### src/rtl/hamming_decoder_7_4_pkg.sv
// Shared Hamming(7,4) definitions: codeword bit positions, parity-check masks
// and small helpers used by the decoder and its syndrome logic.
package hamming_pkg;

  // Codeword bit index k holds Hamming position k+1.
  localparam int unsigned P1 = 0;
  localparam int unsigned P2 = 1;
  localparam int unsigned D0 = 2;
  localparam int unsigned P4 = 3;
  localparam int unsigned D1 = 4;
  localparam int unsigned D2 = 5;
  localparam int unsigned D3 = 6;

  localparam logic [6:0] MASK_S1 = 7'b1010101;
  localparam logic [6:0] MASK_S2 = 7'b1100110;
  localparam logic [6:0] MASK_S4 = 7'b1111000;

  typedef logic [2:0] syndrome_t;
  typedef logic [3:0] data_t;

  function automatic logic parity7(input logic [6:0] v);
    return ^v;
  endfunction

  function automatic data_t extract_data(input logic [6:0] code);
    return {code[D3], code[D2], code[D1], code[D0]};
  endfunction

endpackage

### src/rtl/hamming_decoder_7_4_if.sv
// Codeword-in / data-out streaming bus of the Hamming(7,4) decoder.
// master = upstream source plus downstream sink, slave = decoder.
interface hamming_decoder_7_4_if;
  import hamming_pkg::*;

  logic [6:0] code_in;
  logic       in_valid;
  logic       in_ready;
  logic       correct_en;
  data_t      data_out;
  syndrome_t  err_pos;
  logic       error_detected;
  logic       error_corrected;
  logic       out_valid;
  logic       out_ready;

  modport master (
    output code_in,
    output in_valid,
    output correct_en,
    output out_ready,
    input  in_ready,
    input  data_out,
    input  err_pos,
    input  error_detected,
    input  error_corrected,
    input  out_valid
  );

  modport slave (
    input  code_in,
    input  in_valid,
    input  correct_en,
    input  out_ready,
    output in_ready,
    output data_out,
    output err_pos,
    output error_detected,
    output error_corrected,
    output out_valid
  );

endinterface

### src/rtl/hamming_decoder_7_4_syndrome.sv
// Combinational Hamming(7,4) check: syndrome of a codeword and the codeword
// with the indicated position inverted. Shared with the encoder's self-check.
module hamming_syndrome
  import hamming_pkg::*;
(
  input  logic [6:0] code,
  output syndrome_t  syndrome,
  output logic [6:0] corrected
);

  // Syndrome bits and single-bit repair of the addressed position
  always_comb begin
    syndrome  = {parity7(code & MASK_S4), parity7(code & MASK_S2), parity7(code & MASK_S1)};
    corrected = code;
    if (syndrome != 3'd0) begin
      corrected = code ^ (7'b0000001 << (syndrome - 3'd1));
    end else begin
      corrected = code;
    end
  end

endmodule

### src/rtl/hamming_decoder_7_4.sv
// Streaming Hamming(7,4) decoder: two-stage valid/ready pipeline with
// single-error correction and a saturating corrected-word counter.
module hamming_decoder_7_4
  import hamming_pkg::*;
#(
  parameter int CNT_W = 8
) (
  input  logic                  clk,
  input  logic                  rst,
  hamming_decoder_7_4_if.slave  bus,
  input  logic                  count_clr,
  output logic [CNT_W-1:0]      err_count
);

  localparam logic [CNT_W-1:0] CNT_MAX = {CNT_W{1'b1}};

  syndrome_t        syn_s;
  logic [6:0]       fixed_s;

  logic             s1_valid_r;
  logic [6:0]       s1_code_r;
  logic [6:0]       s1_fixed_r;
  logic             s1_ce_r;
  syndrome_t        s1_syn_r;

  logic             s2_valid_r;
  data_t            s2_data_r;
  syndrome_t        s2_pos_r;
  logic             s2_det_r;
  logic             s2_cor_r;

  logic [CNT_W-1:0] err_count_r;

  logic             s1_advance_s;
  logic             in_ready_s;
  logic             accept_s;
  logic             s2_load_s;
  data_t            s2_data_s;
  logic             s2_cor_s;

  hamming_syndrome u_syndrome (
    .code      (bus.code_in),
    .syndrome  (syn_s),
    .corrected (fixed_s)
  );

  // Handshake: S1 may hand over when S2 is empty or draining this cycle
  always_comb begin
    s1_advance_s = !s2_valid_r || bus.out_ready;
    in_ready_s   = !s1_valid_r || s1_advance_s;
    accept_s     = bus.in_valid && in_ready_s;
    s2_load_s    = s1_valid_r && s1_advance_s;
    s2_cor_s     = s1_ce_r && (s1_syn_r != 3'd0);
    if (s1_ce_r) begin
      s2_data_s = extract_data(s1_fixed_r);
    end else begin
      s2_data_s = extract_data(s1_code_r);
    end
  end

  // Stage 1: capture codeword, correction enable, syndrome and repaired word
  always_ff @(posedge clk or posedge rst) begin
    if (rst) begin
      s1_valid_r <= 1'b0;
      s1_code_r  <= 7'd0;
      s1_fixed_r <= 7'd0;
      s1_ce_r    <= 1'b0;
      s1_syn_r   <= 3'd0;
    end else if (accept_s) begin
      s1_valid_r <= 1'b1;
      s1_code_r  <= bus.code_in;
      s1_fixed_r <= fixed_s;
      s1_ce_r    <= bus.correct_en;
      s1_syn_r   <= syn_s;
    end else if (s1_advance_s) begin
      s1_valid_r <= 1'b0;
    end else begin
      s1_valid_r <= s1_valid_r;
    end
  end

  // Stage 2: output register, held stable while downstream stalls
  always_ff @(posedge clk or posedge rst) begin
    if (rst) begin
      s2_valid_r <= 1'b0;
      s2_data_r  <= 4'd0;
      s2_pos_r   <= 3'd0;
      s2_det_r   <= 1'b0;
      s2_cor_r   <= 1'b0;
    end else if (s1_advance_s) begin
      s2_valid_r <= s1_valid_r;
      if (s1_valid_r) begin
        s2_data_r <= s2_data_s;
        s2_pos_r  <= s1_syn_r;
        s2_det_r  <= (s1_syn_r != 3'd0);
        s2_cor_r  <= s2_cor_s;
      end else begin
        s2_data_r <= s2_data_r;
        s2_pos_r  <= s2_pos_r;
        s2_det_r  <= s2_det_r;
        s2_cor_r  <= s2_cor_r;
      end
    end else begin
      s2_valid_r <= s2_valid_r;
    end
  end

  // Corrected-word counter; clear beats a same-cycle increment
  always_ff @(posedge clk or posedge rst) begin
    if (rst) begin
      err_count_r <= '0;
    end else if (count_clr) begin
      err_count_r <= '0;
    end else if (s2_load_s && s2_cor_s && (err_count_r != CNT_MAX)) begin
      err_count_r <= err_count_r + CNT_W'(1);
    end else begin
      err_count_r <= err_count_r;
    end
  end

  // Drive the bus from the stage registers
  always_comb begin
    bus.in_ready        = in_ready_s;
    bus.out_valid       = s2_valid_r;
    bus.data_out        = s2_data_r;
    bus.err_pos         = s2_pos_r;
    bus.error_detected  = s2_det_r;
    bus.error_corrected = s2_cor_r;
    err_count           = err_count_r;
  end

endmodule

### src/flat_wrapper.sv
// flat-port wrapper written by rule: the top's interface ports become plain ports
module hamming_decoder_7_4_flat import hamming_pkg::*;
#(
  parameter int CNT_W = 8
)
  (clk, rst, count_clr, err_count, bus_code_in, bus_in_valid, bus_correct_en, bus_out_ready, bus_in_ready, bus_data_out, bus_err_pos, bus_error_detected, bus_error_corrected, bus_out_valid);
  hamming_decoder_7_4_if bus_i ();
  input  logic clk;
  input  logic rst;
  input  logic count_clr;
  output logic [CNT_W-1:0] err_count;
  input wire logic [$bits(bus_i.code_in)-1:0] bus_code_in;
  input wire logic [$bits(bus_i.in_valid)-1:0] bus_in_valid;
  input wire logic [$bits(bus_i.correct_en)-1:0] bus_correct_en;
  input wire logic [$bits(bus_i.out_ready)-1:0] bus_out_ready;
  output wire logic [$bits(bus_i.in_ready)-1:0] bus_in_ready;
  output wire logic [$bits(bus_i.data_out)-1:0] bus_data_out;
  output wire logic [$bits(bus_i.err_pos)-1:0] bus_err_pos;
  output wire logic [$bits(bus_i.error_detected)-1:0] bus_error_detected;
  output wire logic [$bits(bus_i.error_corrected)-1:0] bus_error_corrected;
  output wire logic [$bits(bus_i.out_valid)-1:0] bus_out_valid;
  assign bus_i.code_in = bus_code_in;
  assign bus_i.in_valid = bus_in_valid;
  assign bus_i.correct_en = bus_correct_en;
  assign bus_i.out_ready = bus_out_ready;
  assign bus_in_ready = bus_i.in_ready;
  assign bus_data_out = bus_i.data_out;
  assign bus_err_pos = bus_i.err_pos;
  assign bus_error_detected = bus_i.error_detected;
  assign bus_error_corrected = bus_i.error_corrected;
  assign bus_out_valid = bus_i.out_valid;
  hamming_decoder_7_4 #(.CNT_W(CNT_W)) u_core (.clk(clk), .rst(rst), .bus(bus_i), .count_clr(count_clr), .err_count(err_count));
endmodule
### config.mk
export PLATFORM = ihp-sg13g2
export DESIGN_NAME = hamming_decoder_7_4_flat
export DESIGN_NICKNAME = d
export VERILOG_FILES = /design/src/rtl/hamming_decoder_7_4_pkg.sv /design/src/rtl/hamming_decoder_7_4_if.sv /design/src/rtl/hamming_decoder_7_4_syndrome.sv /design/src/rtl/hamming_decoder_7_4.sv /design/src/flat_wrapper.sv
export SDC_FILE = /design/constraint.sdc
export NUM_CORES = 1
export LEC_CHECK = 0
export ABC_AREA = 1
export BUFFER_PORTS_ARGS = -buffer_cell sg13g2_buf_4
export CAP_MARGIN = 25
export CORE_UTILIZATION = 55
export CTS_CLUSTER_SIZE = 6
export DETAILED_ROUTE_END_ITERATION = 12
export MAX_ROUTING_LAYER = Metal4
export PLACE_DENSITY_LB_ADDON = 0.2
export SLEW_MARGIN = 0
export SYNTH_ARGS = -nofsm -noshare
export SYNTH_HDL_FRONTEND = slang
export SYNTH_SLANG_ARGS = --single-unit
### constraint.sdc
create_clock -name clk -period 1.4 [get_ports clk]
set_clock_uncertainty 0.2 [all_clocks]
set_input_delay 0.14 -clock clk [delete_from_list [all_inputs] [get_ports clk]]
set_output_delay 0.14 -clock clk [all_outputs]
set_load 0.05 [all_outputs]
# Word-level counts from Yosys, hierarchy flattened
# Cells that the tools add are included.
# W data, S select, Z words.
# totals
register_bits	37
in_bits	13
output_inout_bits	19
elab_cells	39
# op_classes
n_addsub	2
eq_ne	1
n_shift	1
n_mux	6
bitwise	1
n_reduce_logical	17
# op_table
op	count
$reduce_xor A7 Y1	3
$mux W8	2
$add A8 B1 Y8 const B	1
$ne A8 B8 Y1 const B	1
$mux W7	1
$shl A1 B3 Y7 const A	1
$xor A7 B7 Y7	1
$reduce_bool A3 Y1	2
$logic_and A1 B1 Y1	5
$mux W4	1
$reduce_bool A2 Y1	2
$sub A3 B1 Y3 const B	1
$logic_not A1 Y1	2
$logic_or A1 B1 Y1	2
$mux W1	2
$reduce_and A2 Y1	1

# Longest topological paths before layout
# Gate-level depths: netlist of run 1.
# logic_depth
depth_word	7
depth_mapped	9
ltp_nobuf	8

# Cells and area by module
# Synthesis of run 1 repeated with hierarchy kept, for this count alone.
# hier_totals
hier_cells	196
area_unflattened_um2	3006.5
# modules_own_cells
module	n_inst	cells_per_inst	area_each_um2	seq_area_each_um2
hamming_decoder_7_4	1	138	2487.5	1518.7
hamming_syndrome	1	58	518.9	0.0

# Worst setup path before layout of run 1
# OpenSTA, ideal clock, no wires.
# synth_timing
path_type	register -> register
start	register u_core.err_count_r[1] (netlist: u_core.err_count[1])
end	register u_core.err_count_r[6] (netlist: u_core.err_count[6])
setup_ps	120
t_arrival_ps	1184
required_time_ps	1080
path_slack_ps	-104
stages_incl_launch_ff	8
n_path_buf	0
period_less_slack_ps	1504
path_cell_list	dfrbpq_1 nand3_1 nor3_2 nand4_1 nand2_2 nand2_2 nand2_1 nand2_1
# synth_between
elab_chain_len	3
word_cells_on_any_way	6
classes_between	1 x add/sub; 1 x eq/ne; 2 x mux; 2 x reduce/logical
# synth_rtl
item	line	rtl
from (decl)	hamming_decoder_7_4.sv:32	logic [CNT_W-1:0] err_count_r;
from (signal assigned)	hamming_decoder_7_4.sv:115	err_count_r <= err_count_r + CNT_W'(1);
from (signal assigned)	hamming_decoder_7_4.sv:117	err_count_r <= err_count_r;
$add A8 B1 Y8 or $ne A8 B8 Y1 (tied branches)	hamming_decoder_7_4.sv:115, hamming_decoder_7_4.sv:114	
$mux W8 or $logic_and A1 B1 Y1 (tied branches)	hamming_decoder_7_4.sv:114	end else if (s2_load_s && s2_cor_s && (err_count_r != CNT_MAX)) begin
$mux W8 or $reduce_bool A2 Y1 (tied branches)	n/a	
# Parallel ways exist; a longest one is shown, timed or not. The select of a mux whose other input is x is not followed.
# A chain may end at the register's enable or synchronous reset.

# Worst setup path after layout of run 1
# layout_timing
start	input port bus_out_ready
end	register u_core.err_count_r[2] (netlist: u_core.err_count[2])
# layout_between
elab_chain_len	5
# layout_rtl
item	line	rtl
from (decl)	flat_wrapper.sv:15	input wire logic [$bits(bus_i.out_ready)-1:0] bus_out_ready;
$logic_or A1 B1 Y1	hamming_decoder_7_4.sv:49	s1_advance_s = !s2_valid_r || bus.out_ready;
$logic_and A1 B1 Y1	hamming_decoder_7_4.sv:52	s2_load_s = s1_valid_r && s1_advance_s;
$logic_and A1 B1 Y1 (2 in series)	hamming_decoder_7_4.sv:114	
$reduce_bool A2 Y1 (no line)	n/a	
# No other way between the ends.

==> impl_metrics.json, run 1 <==
{
  "seq_area_frac_synth": 0.546,
  "drive_gt1_frac": 0.220,
  "ant_nets": 0,
  "tightest_slew_ns": 0.237,
  "num_vias": 1394,
  "grt-ovfl-total": 0,
  "grt_pass1_vias": 1334,
  "syn_inst": 172,
  "layout.nets": 253,
  "max_clock_freq_mhz": 747,
  "wirelength_mm": 5.19,
  "syn_to_final_growth_pct": 32.7,
  "hp-class": "in -> async",
  "grt_pass1_wl_mm": 8.40,
  "wire_per_inst_um": 21.2,
  "slew_headroom": 0.905,
  "clockBufferDepth": 2,
  "placed_area_um2": 3330,
  "tritoncts": "done",
  "chipWidth_um": 106,
  "clock-sinks": 31,
  "design_area_um2": 3690,
  "cts.clk_slew.worst_paths_ns": 0.04,
  "cts_root_buf": "buf_4",
  "place_congestion": 0.648,
  "maxCapViolCount": 0,
  "ys_ff_latch": 31,
  "powerDensity_nw_per_um2": 653,
  "wl_metal3_mm": 1.94,
  "vias_per_cell": 5.69,
  "wl_metal2_mm": 3.06,
  "synth_nets": 185,
  "required_ns": 1.29,
  "status": "complete, no violations",
  "crit_slowest_cell": "dlygate4sd3_1",
  "die_h_um": 106,
  "finalSetupViolations": 0,
  "peakVddDrop_mv": 4.87,
  "p_total_w": 0.00241,
  "drv_fanout": 0,
  "cp.arrival_ns": 1.23,
  "slew_viol_final": 0,
  "clock_latency_ns": 0.21,
  "grt_max_degree": 9,
  "p_leak_nw": 93.7,
  "yosysWarnings": 1,
  "grt_antenna_before_repair": 0,
  "cp_slowest_stage_delay_ns": 0.35,
  "core_area_um2": 4800,
  "start_util": 0.579,
  "drc_errors": 0,
  "n_tap_cell": 0,
  "finalCritPeriodShare": 0.956,
  "worstPathMaxFanout": 7,
  "crit_buf_inv": 4,
  "critPathCaptureType": "flop",
  "rows": 18,
  "route.metal4.wl_um": 185,
  "multi_input_area_um2": 1130,
  "drtPass1Iterations": 4,
  "n_antenna_cell": 0,
  "hold_violations": 0,
  "ctsHtreeMaxLevel": 3,
  "n_fill_cell": 222,
  "synth_cell_types": 19,
  "synth_area_um2": 2780,
  "critical_path.cell_chain": "dlygate4sd3_1 -> buf_4 -> inv_1 -> a21oi_1 -> nand3_1 -> inv_2 -> nand2_2 -> nand2_2 -> nand2_1 -> nand2_1",
  "io_pins": 32,
  "critical_path.startpoint": "bus_out_ready",
  "whs_ns": 0.0407,
  "critical_path_class": "in -> reg",
  "reg2reg_from": "u_core.err_count[2]$_DFFE_PP0P_",
  "dpl.hpwl_mm": 3.95,
  "cp_top_family": "buffers and inverters",
  "crit_path_start_kind": "input pin",
  "post-route-min-period_ns": 1.34,
  "dieArea_um2": 11300,
  "grt_usage": 0.0974,
  "rsz0062_at_grt": "no",
  "cts_buffers": 9,
  "drt_first_iter_violations": 70,
  "syn_avg_cell_area_um2": 16.2,
  "register_area_um2": 1530,
  "port_buffers": 31
}
==> layout make-up <==
cell class	instances	area share
clock buffers	15	0.0472
repair buffers	60	0.200
multi-input cells	116	0.305
clock inverters	1	0.00147
inverters	22	0.0334
flip-flops and latches	31	0.413
==> worst register-to-register path, delay by kind of cell, from the launching register on <==
kind | cells | stage delay, ns
compound gates | 1 | 0.08
buf+inv | 1 | 0.16
simple gates | 5 | 0.52
flops | 1 | 0.20
==> stage by stage <==
step | utilization | cells | setup WS (ns) | TNS [ns]
floorplan | - | 172 | -0.00418 | -0.0111
global placement | 0.694 | 216 | 0.157 | 0
detailed placement | 0.694 | 216 | 0.0779 | 0
CTS | 0.759 | 240 | 0.0177 | 0
global route | 0.769 | 245 | 0.00445 | 0
finish | 0.769 | 245 | 0.0621 | 0
==> state kept, by name, indices dropped and copies added (netlist names) <==
register                    flops
u_core.bus.out_valid            1
u_core.bus.error_detected       1
u_core.s1_fixed_r               4
u_core.s1_syn_r                 3
u_core.err_count                8
u_core.s1_valid_r               1
u_core.s1_code_r                4
u_core.bus.data_out             4
u_core.bus.err_pos              3
u_core.s1_ce_r                  1
u_core.bus.error_corrected      1
==> cells in the final DEF, fill, tap and decap left out <==
cell            n
buf_4          40
dlygate4sd3_1   8
xor2_1          2
mux2_1          8
a21oi_1        13
buf_1          25
inv_2           2
nor2_2          3
buf_2           2
nor2b_1         1
nand4_1         3
nor3_2          1
nor2_1         20
dfrbpq_1       27
nand3_1        19
o21ai_1         3
dfrbpq_2        4
nand2_2         2
inv_1          21
nor3_1          3
nand2_1        27
a21o_1          3
xnor2_1         8
==> cells in the mapped netlist <==
master / count / share of area
nand4_1: 3 / 0.012
nand2_2: 2 / 0.0078
nor3_1: 3 / 0.0098
buf_1: 3 / 0.0078
a21oi_1: 13 / 0.042
nand2_1: 27 / 0.070
nor3_2: 1 / 0.0059
nand3_1: 19 / 0.062
o21ai_1: 3 / 0.0098
mux2_1: 8 / 0.052
inv_1: 21 / 0.041
a21o_1: 3 / 0.014
nor2_1: 22 / 0.057
nor2_2: 1 / 0.0039
nor2b_1: 1 / 0.0033
xnor2_1: 8 / 0.042
inv_2: 1 / 0.0026
dfrbpq_1: 31 / 0.55
xor2_1: 2 / 0.010
==> metal layers <==
| metal | up-vias | global-route usage | share of wire |
|---|---|---|---|
| Metal1 | 728 | - | - |
| Metal2 | 628 | 0.199 | 0.59 |
| Metal3 | 38 | 0.0920 | 0.37 |
| Metal4 | 0 | 0.00263 | 0.036 |
| Metal5 | - | - | 0 |
==> power breakdown <==
group / switching (W) / internal (W) / total [W]
logic: 0.000295 / 0.000207 / 0.000503
clock network: 0.000212 / 0.000285 / 0.000496
registers: 0.0000521 / 0.00136 / 0.00141
total: 0.000559 / 0.00185 / 0.00241
==> kinds of logic after synthesis <==
kind of cell | synth area share
compound gates | 0.0659
simple gates | 0.232
xor+xnor | 0.0522
buf+inv | 0.0515
mux | 0.0522
flops | 0.546
==> repair_timing <==
action / in CTS / in global routing
endpoints found under the hold margin: 16 / 0
setup buffers: 0 / 5
endpoints found under the setup margin: 0 / 12
hold buffers: 8 / 0
resized for setup: 0 / 4
==> worst paths after layout <==
check | end | cells after the start | slack (ns)
min in group clk | u_core.s1_code_r[2]$_DFFE_PP0P_ | 2 | 0.10
hold / removal | u_core.s1_code_r[5]$_DFFE_PP0P_ | 2 | 0.04
setup reg to reg | u_core.err_count[0]$_DFFE_PP0P_ | 7 | 0.12
setup / recovery | u_core.err_count[2]$_DFFE_PP0P_ | 10 | 0.06
hold reg to reg | u_core.s1_code_r[2]$_DFFE_PP0P_ | 2 | 0.10
max in group asynchronous | u_core.bus.error_corrected$_DFFE_PP0P_ | 3 | 0.65
Note: power is estimated with default switching activity, not from simulation.
==> run 2, diff against run 1 <==
--- a/config.mk
+++ b/config.mk
@@ -6,7 +6,7 @@
 export NUM_CORES = 1
 export LEC_CHECK = 0
 export ABC_AREA = 1
-export BUFFER_PORTS_ARGS = -buffer_cell sg13g2_buf_4
+export BUFFER_PORTS_ARGS = -buffer_cell sg13g2_buf_2
 export CAP_MARGIN = 25
 export CORE_UTILIZATION = 55
 export CTS_CLUSTER_SIZE = 6
==> run 2 against run 1 <==
Against the previous run:
- sequential share of layout area rose by 2.3 points
- die area unchanged
- non-clock buffer count is 4 lower
- first-iteration DRC count decreased by 1.4%
- final cell count shrank 1.6%
- sequential power about the same
- count of clock-buffer cells in the layout unchanged
- critical path depth shrank 2
- largest power group unchanged
==> impl_metrics.json, run 2 (synthesis results as in run 1) <==
{
  "grt_usage": 0.0934,
  "n_antenna_cell": 0,
  "grt-ovfl-total": 0,
  "ant_nets": 0,
  "io_pins": 32,
  "p_total_w": 0.00236,
  "slew_headroom": 0.911,
  "maxCapViolCount": 0,
  "start_util": 0.579,
  "hp-class": "in -> async",
  "drive_gt1_frac": 0.224,
  "critical_path_class": "in -> reg",
  "p_leak_nw": 102,
  "cp.arrival_ns": 1.24,
  "setup-tns-final_ns": 0,
  "layout.nets": 249,
  "rsz0062_at_grt": "yes",
  "clockBufferDepth": 2,
  "clock_latency_ns": 0.21,
  "tritoncts": "done",
  "final_common_cell": "buf_2",
  "drtPass1Iterations": 4,
  "cts.clk_slew.worst_paths_ns": 0.04,
  "rows": 18,
  "n_tap_cell": 0,
  "drv_fanout": 0,
  "slew_viol_final": 0,
  "dieArea_um2": 11300,
  "layout_common_cells": "buf_2 (33), nand2_1 (27), dfrbpq_1 (27), inv_1 (21), buf_1 (21)",
  "critPathCaptureType": "flop",
  "place_congestion": 0.646,
  "finalCritPeriodShare": 0.962,
  "drc_errors": 0,
  "grt_antenna_before_repair": 0,
  "worstPathMaxFanout": 5,
  "post-route-min-period_ns": 1.35,
  "ctsHtreeMaxLevel": 3,
  "tightest_slew_ns": 0.224,
  "wire_per_inst_um": 20.5,
  "hold_violations": 0,
  "drt_first_iter_violations": 69,
  "core_area_um2": 4800,
  "dpl.hpwl_mm": 3.73,
  "max_clock_freq_mhz": 742,
  "finalSetupViolations": 0,
  "status": "complete, no violations",
  "crit_path_start_kind": "input pin",
  "powerDensity_nw_per_um2": 676,
  "die_h_um": 106,
  "wirelength_mm": 4.95,
  "chipWidth_um": 106,
  "grt_pass1_wl_mm": 8.22,
  "num_vias": 1316,
  "grt_pass1_vias": 1385,
  "required_ns": 1.29,
  "peakVddDrop_mv": 8.89,
  "cts_buffers": 9,
  "syn_to_final_growth_pct": 25.6,
  "largest_reg_flops": 8,
  "port_buffers": 31,
  "cts_root_buf": "buf_4",
  "grt_max_degree": 9,
  "clock-sinks": 31,
  "vias_per_cell": 5.46
}
[run 2: cell count changes in the layout (fill, tap and decap cells not counted), sizes merged]
cell  before  now
buf       67   63
[run 2: area by class of cell]
type,instances,area [um^2]
fillers,229,1310
clock inverters,1,5.44
clock buffers,15,174
multi-input cells,116,1130
repair buffers,56,539
flip-flops and latches,31,1530
inverters,22,123
[run 2: worst max-delay path: stages]
cell,delay (ns)
dlygate4sd3_1,0.36
buf_2,0.08
xnor2_1,0.16
xnor2_1,0.18
buf_2,0.14
nand2_1,0.06
nand3_1,0.05
nand3_1,0.07
[run 2: where the power goes]
group          total [W]  switching, W  internal [W]
Sequential       0.00141     0.0000449       0.00136
Clock           0.000496      0.000211      0.000285
Combinational   0.000459      0.000293      0.000165
Total            0.00236      0.000550       0.00181
[run 2: worst paths after layout]
check	to	slack [ns]	start	depth (start not counted)
worst max-delay path	u_core.s1_fixed_r[2]$_DFFE_PP0P_	0.05	bus_code_in[4]	8
worst min-delay path	u_core.s1_fixed_r[5]$_DFFE_PP0P_	0.04	rst	2
worst max register to register	u_core.err_count[3]$_DFFE_PP0P_	0.12	u_core.s1_syn_r[2]$_DFFE_PP0P_	8
worst min register to register	u_core.s1_code_r[2]$_DFFE_PP0P_	0.10	u_core.s1_code_r[2]$_DFFE_PP0P_	2
max in group asynchronous	u_core.bus.out_valid$_DFFE_PP0P_	0.66	rst	3
min in group clk	u_core.s1_code_r[2]$_DFFE_PP0P_	0.10	u_core.s1_code_r[2]$_DFFE_PP0P_	2
[run 2: timing repair]
action,CTS,global route
setup buffers,0,3
endpoints found under the setup margin,0,5
hold endpoints to repair,15,0
hold buffers,8,0
gates resized for setup,0,4
[run 2: stage by stage]
| stage | hold WS, ns | util | worst slack (ns) | cell area (um^2) | instances |
|---|---|---|---|---|---|
| after floorplan | -0.00415 | - | -0.00418 | 2790 | 172 |
| after global placement | 0.0834 | 0.656 | 0.167 | 3150 | 214 |
| after detailed placement | 0.0876 | 0.656 | 0.145 | 3150 | 214 |
| after CTS | 0.0341 | 0.721 | 0.0155 | 3460 | 238 |
| after global routing | 0.0336 | 0.728 | -0.00122 | 3490 | 241 |
| final | 0.0413 | 0.728 | 0.0529 | 3490 | 241 |
[run 2: layer usage]
metal | track usage | wire length, um | vias up | share of wire
Metal3 | 0.0943 | 1940 | 22 | 0.39
Metal4 | 0 | 86 | 0 | 0.017
Metal5 | - | 0 | - | 0
Metal1 | - | - | 714 | -
Metal2 | 0.185 | 2920 | 580 | 0.59
==> run 3, diff against run 2 <==
--- a/config.mk
+++ b/config.mk
@@ -8,11 +8,13 @@
 export ABC_AREA = 1
 export BUFFER_PORTS_ARGS = -buffer_cell sg13g2_buf_2
 export CAP_MARGIN = 25
+export CORE_ASPECT_RATIO = 1.2
 export CORE_UTILIZATION = 55
 export CTS_CLUSTER_SIZE = 6
 export DETAILED_ROUTE_END_ITERATION = 12
 export MAX_ROUTING_LAYER = Metal4
 export PLACE_DENSITY_LB_ADDON = 0.2
+export REMOVE_ABC_BUFFERS = 1
 export SLEW_MARGIN = 0
 export SYNTH_ARGS = -nofsm -noshare
 export SYNTH_HDL_FRONTEND = slang
==> run 3 against run 2 <==
Against the previous run:
- total power is 2.7% lower
- final area is 0.36% higher
- count of clock-buffer cells in the layout is 6 lower
- worst setup slack worse by 0.017 ns
- sequential power hardly changed
==> impl_metrics.json, run 3 (synthesis results as in run 1) <==
{
  "slew_viol_final": 0,
  "p_leak_nw": 107,
  "status": "complete, no violations",
  "powerDensity_nw_per_um2": 655,
  "chipWidth_um": 99.9,
  "cts.clk_slew.worst_paths_ns": 0.04,
  "place_ws_ns": 0.0574,
  "grt_antenna_before_repair": 0,
  "multi_input_area_um2": 1140,
  "critical_path_class": "reg -> reg",
  "n_fill_cell": 224,
  "wire_per_inst_um": 20.4,
  "port_buffers": 31,
  "seq_power_share": 0.612,
  "pwr-share-clk": 0.187,
  "num_vias": 1388,
  "finalCritPeriodShare": 0.974,
  "drtPass1Iterations": 4,
  "cp_slowest_stage_delay_ns": 0.23,
  "clockBufferDepth": 2,
  "io_pins": 32,
  "n_tap_cell": 0,
  "grt_pass1_wl_mm": 7.86,
  "cp.arrival_ns": 1.26,
  "dieArea_um2": 11300,
  "grt_usage": 0.0899,
  "clock-sinks": 31,
  "r2r_cells": 7,
  "worstPathMaxFanout": 7,
  "critPathCaptureType": "flop",
  "cp_top_family": "simple AND/OR/NAND/NOR gates",
  "grt_max_degree": 9,
  "crit_buf_inv": 0,
  "crit_slowest_cell": "nand4_1",
  "cts_buffers": 9,
  "reg2reg_from": "u_core.err_count[1]$_DFFE_PP0P_",
  "critical_path.cell_chain": "nand3_1 -> nor3_2 -> nand4_1 -> nand2_2 -> nand2_2 -> nand2_1 -> nand2_1",
  "wirelength_mm": 4.94,
  "peakVddDrop_mv": 10.9,
  "required_ns": 1.29,
  "drc_errors": 0,
  "dpl.hpwl_mm": 3.85,
  "cts_root_buf": "buf_4",
  "tritoncts": "done",
  "post-route-min-period_ns": 1.36,
  "layout_common_cells": "buf_2 (33), dfrbpq_1 (28), nand2_1 (26), buf_1 (22), inv_1 (21)",
  "place_inst": 214,
  "hold_violations": 0,
  "drv_fanout": 0,
  "critical_path.startpoint": "u_core.err_count[1]$_DFFE_PP0P_",
  "final_cells": 242,
  "slew_headroom": 0.905,
  "drt_first_iter_violations": 85,
  "switching_share": 0.230,
  "vias_per_cell": 5.74,
  "grt-ovfl-total": 0,
  "final_common_cell": "buf_2",
  "crit_path_start_kind": "flop",
  "layout.nets": 256,
  "max_clock_freq_mhz": 733,
  "core_area_um2": 4860,
  "clock_latency_ns": 0.21,
  "r2r_setup_slack_ns": 0.04,
  "rows": 20,
  "tightest_slew_ns": 0.237,
  "maxCapViolCount": 0,
  "worst-path-stages": 7,
  "place_congestion": 0.637,
  "p_sw_w": 0.000529,
  "largest_reg_flops": 8,
  "p_comb_frac": 0.201,
  "die_h_um": 113,
  "start_util": 0.572,
  "register_area_um2": 1520,
  "grt_pass1_vias": 1342,
  "p_int_w": 0.00177,
  "rsz0062_at_grt": "yes",
  "syn_to_final_growth_pct": 26.1,
  "timing.final.ws_setup_ns": 0.0358,
  "ant_nets": 0,
  "drive_gt1_frac": 0.227,
  "hp-class": "in -> async",
  "finalSetupViolations": 0,
  "ctsHtreeMaxLevel": 3,
  "n_antenna_cell": 0
}
==> run 3: changes by cell type in the layout (fill, tap and decap cells not counted) <==
cell	previous run	this run
dfrbpq_2	4	3
dfrbpq_1	27	28
a21oi_2	0	1
buf_1	21	22
dlygate4sd2_1	0	1
nand2_2	2	3
nand2_1	27	26
dlygate4sd3_1	8	7
a21oi_1	13	12
==> run 3: cell type report <==
type	instances	area share
Multi-Input combinational cell	116	0.324
Clock inverter	1	0.00155
Sequential cell	31	0.435
Timing Repair Buffer	63	0.168
Inverter	22	0.0352
Clock buffer	9	0.0372
==> run 3: power groups by stage <==
stage          Combinational (W)  Clock, W  Sequential, W
6_report                0.000461  0.000430        0.00140
5_1_grt                 0.000501  0.000476        0.00141
4_1_cts                 0.000447  0.000445        0.00140
3_5_place_dp            0.000432         0        0.00142
3_3_place_gp            0.000425         0        0.00141
2_1_floorplan           0.000174         0        0.00154
==> run 3: metrics by stage <==
step | area, um^2 | power (W) | hold slack, ns | TNS, ns | utilization
final | 3510 | 0.00230 | 0.0288 | 0 | 0.721
after global routing | 3510 | 0.00239 | 0.0371 | -0.0609 | 0.721
after CTS | 3410 | 0.00230 | 0.0274 | 0 | 0.701
after detailed placement | 3140 | 0.00185 | 0.0910 | 0 | 0.646
after global placement | 3140 | 0.00184 | 0.0878 | 0 | 0.646
after floorplan | 2760 | 0.00171 | -0.00415 | -0.838 | -
==> run 3: per-layer routing <==
layer,global-route usage,wire length [um],up-vias
Metal4,0.00693,318,0
Metal2,0.176,2750,606
Metal3,0.0872,1870,57
Metal1,-,-,725
Metal5,-,0,-
==> run 3: path summary, 6_finish.rpt <==
path	endpoint
min in group clk	u_core.s1_syn_r[2]$_DFFE_PP0P_
max reg2reg	u_core.err_count[2]$_DFFE_PP0P_
min	u_core.bus.error_corrected$_DFFE_PP0P_
max in group asynchronous	u_core.err_count[5]$_DFFE_PP0P_
min reg2reg	u_core.bus.err_pos[2]$_DFFE_PP0P_
max	u_core.err_count[2]$_DFFE_PP0P_
==> run 3: repair_timing <==
action                                  4_1_cts  5_1_grt
endpoints found under the setup margin        0       16
resized for setup                             0       11
setup buffers                                 0       11
hold endpoints to repair                     15        0
hold buffers                                  8        0
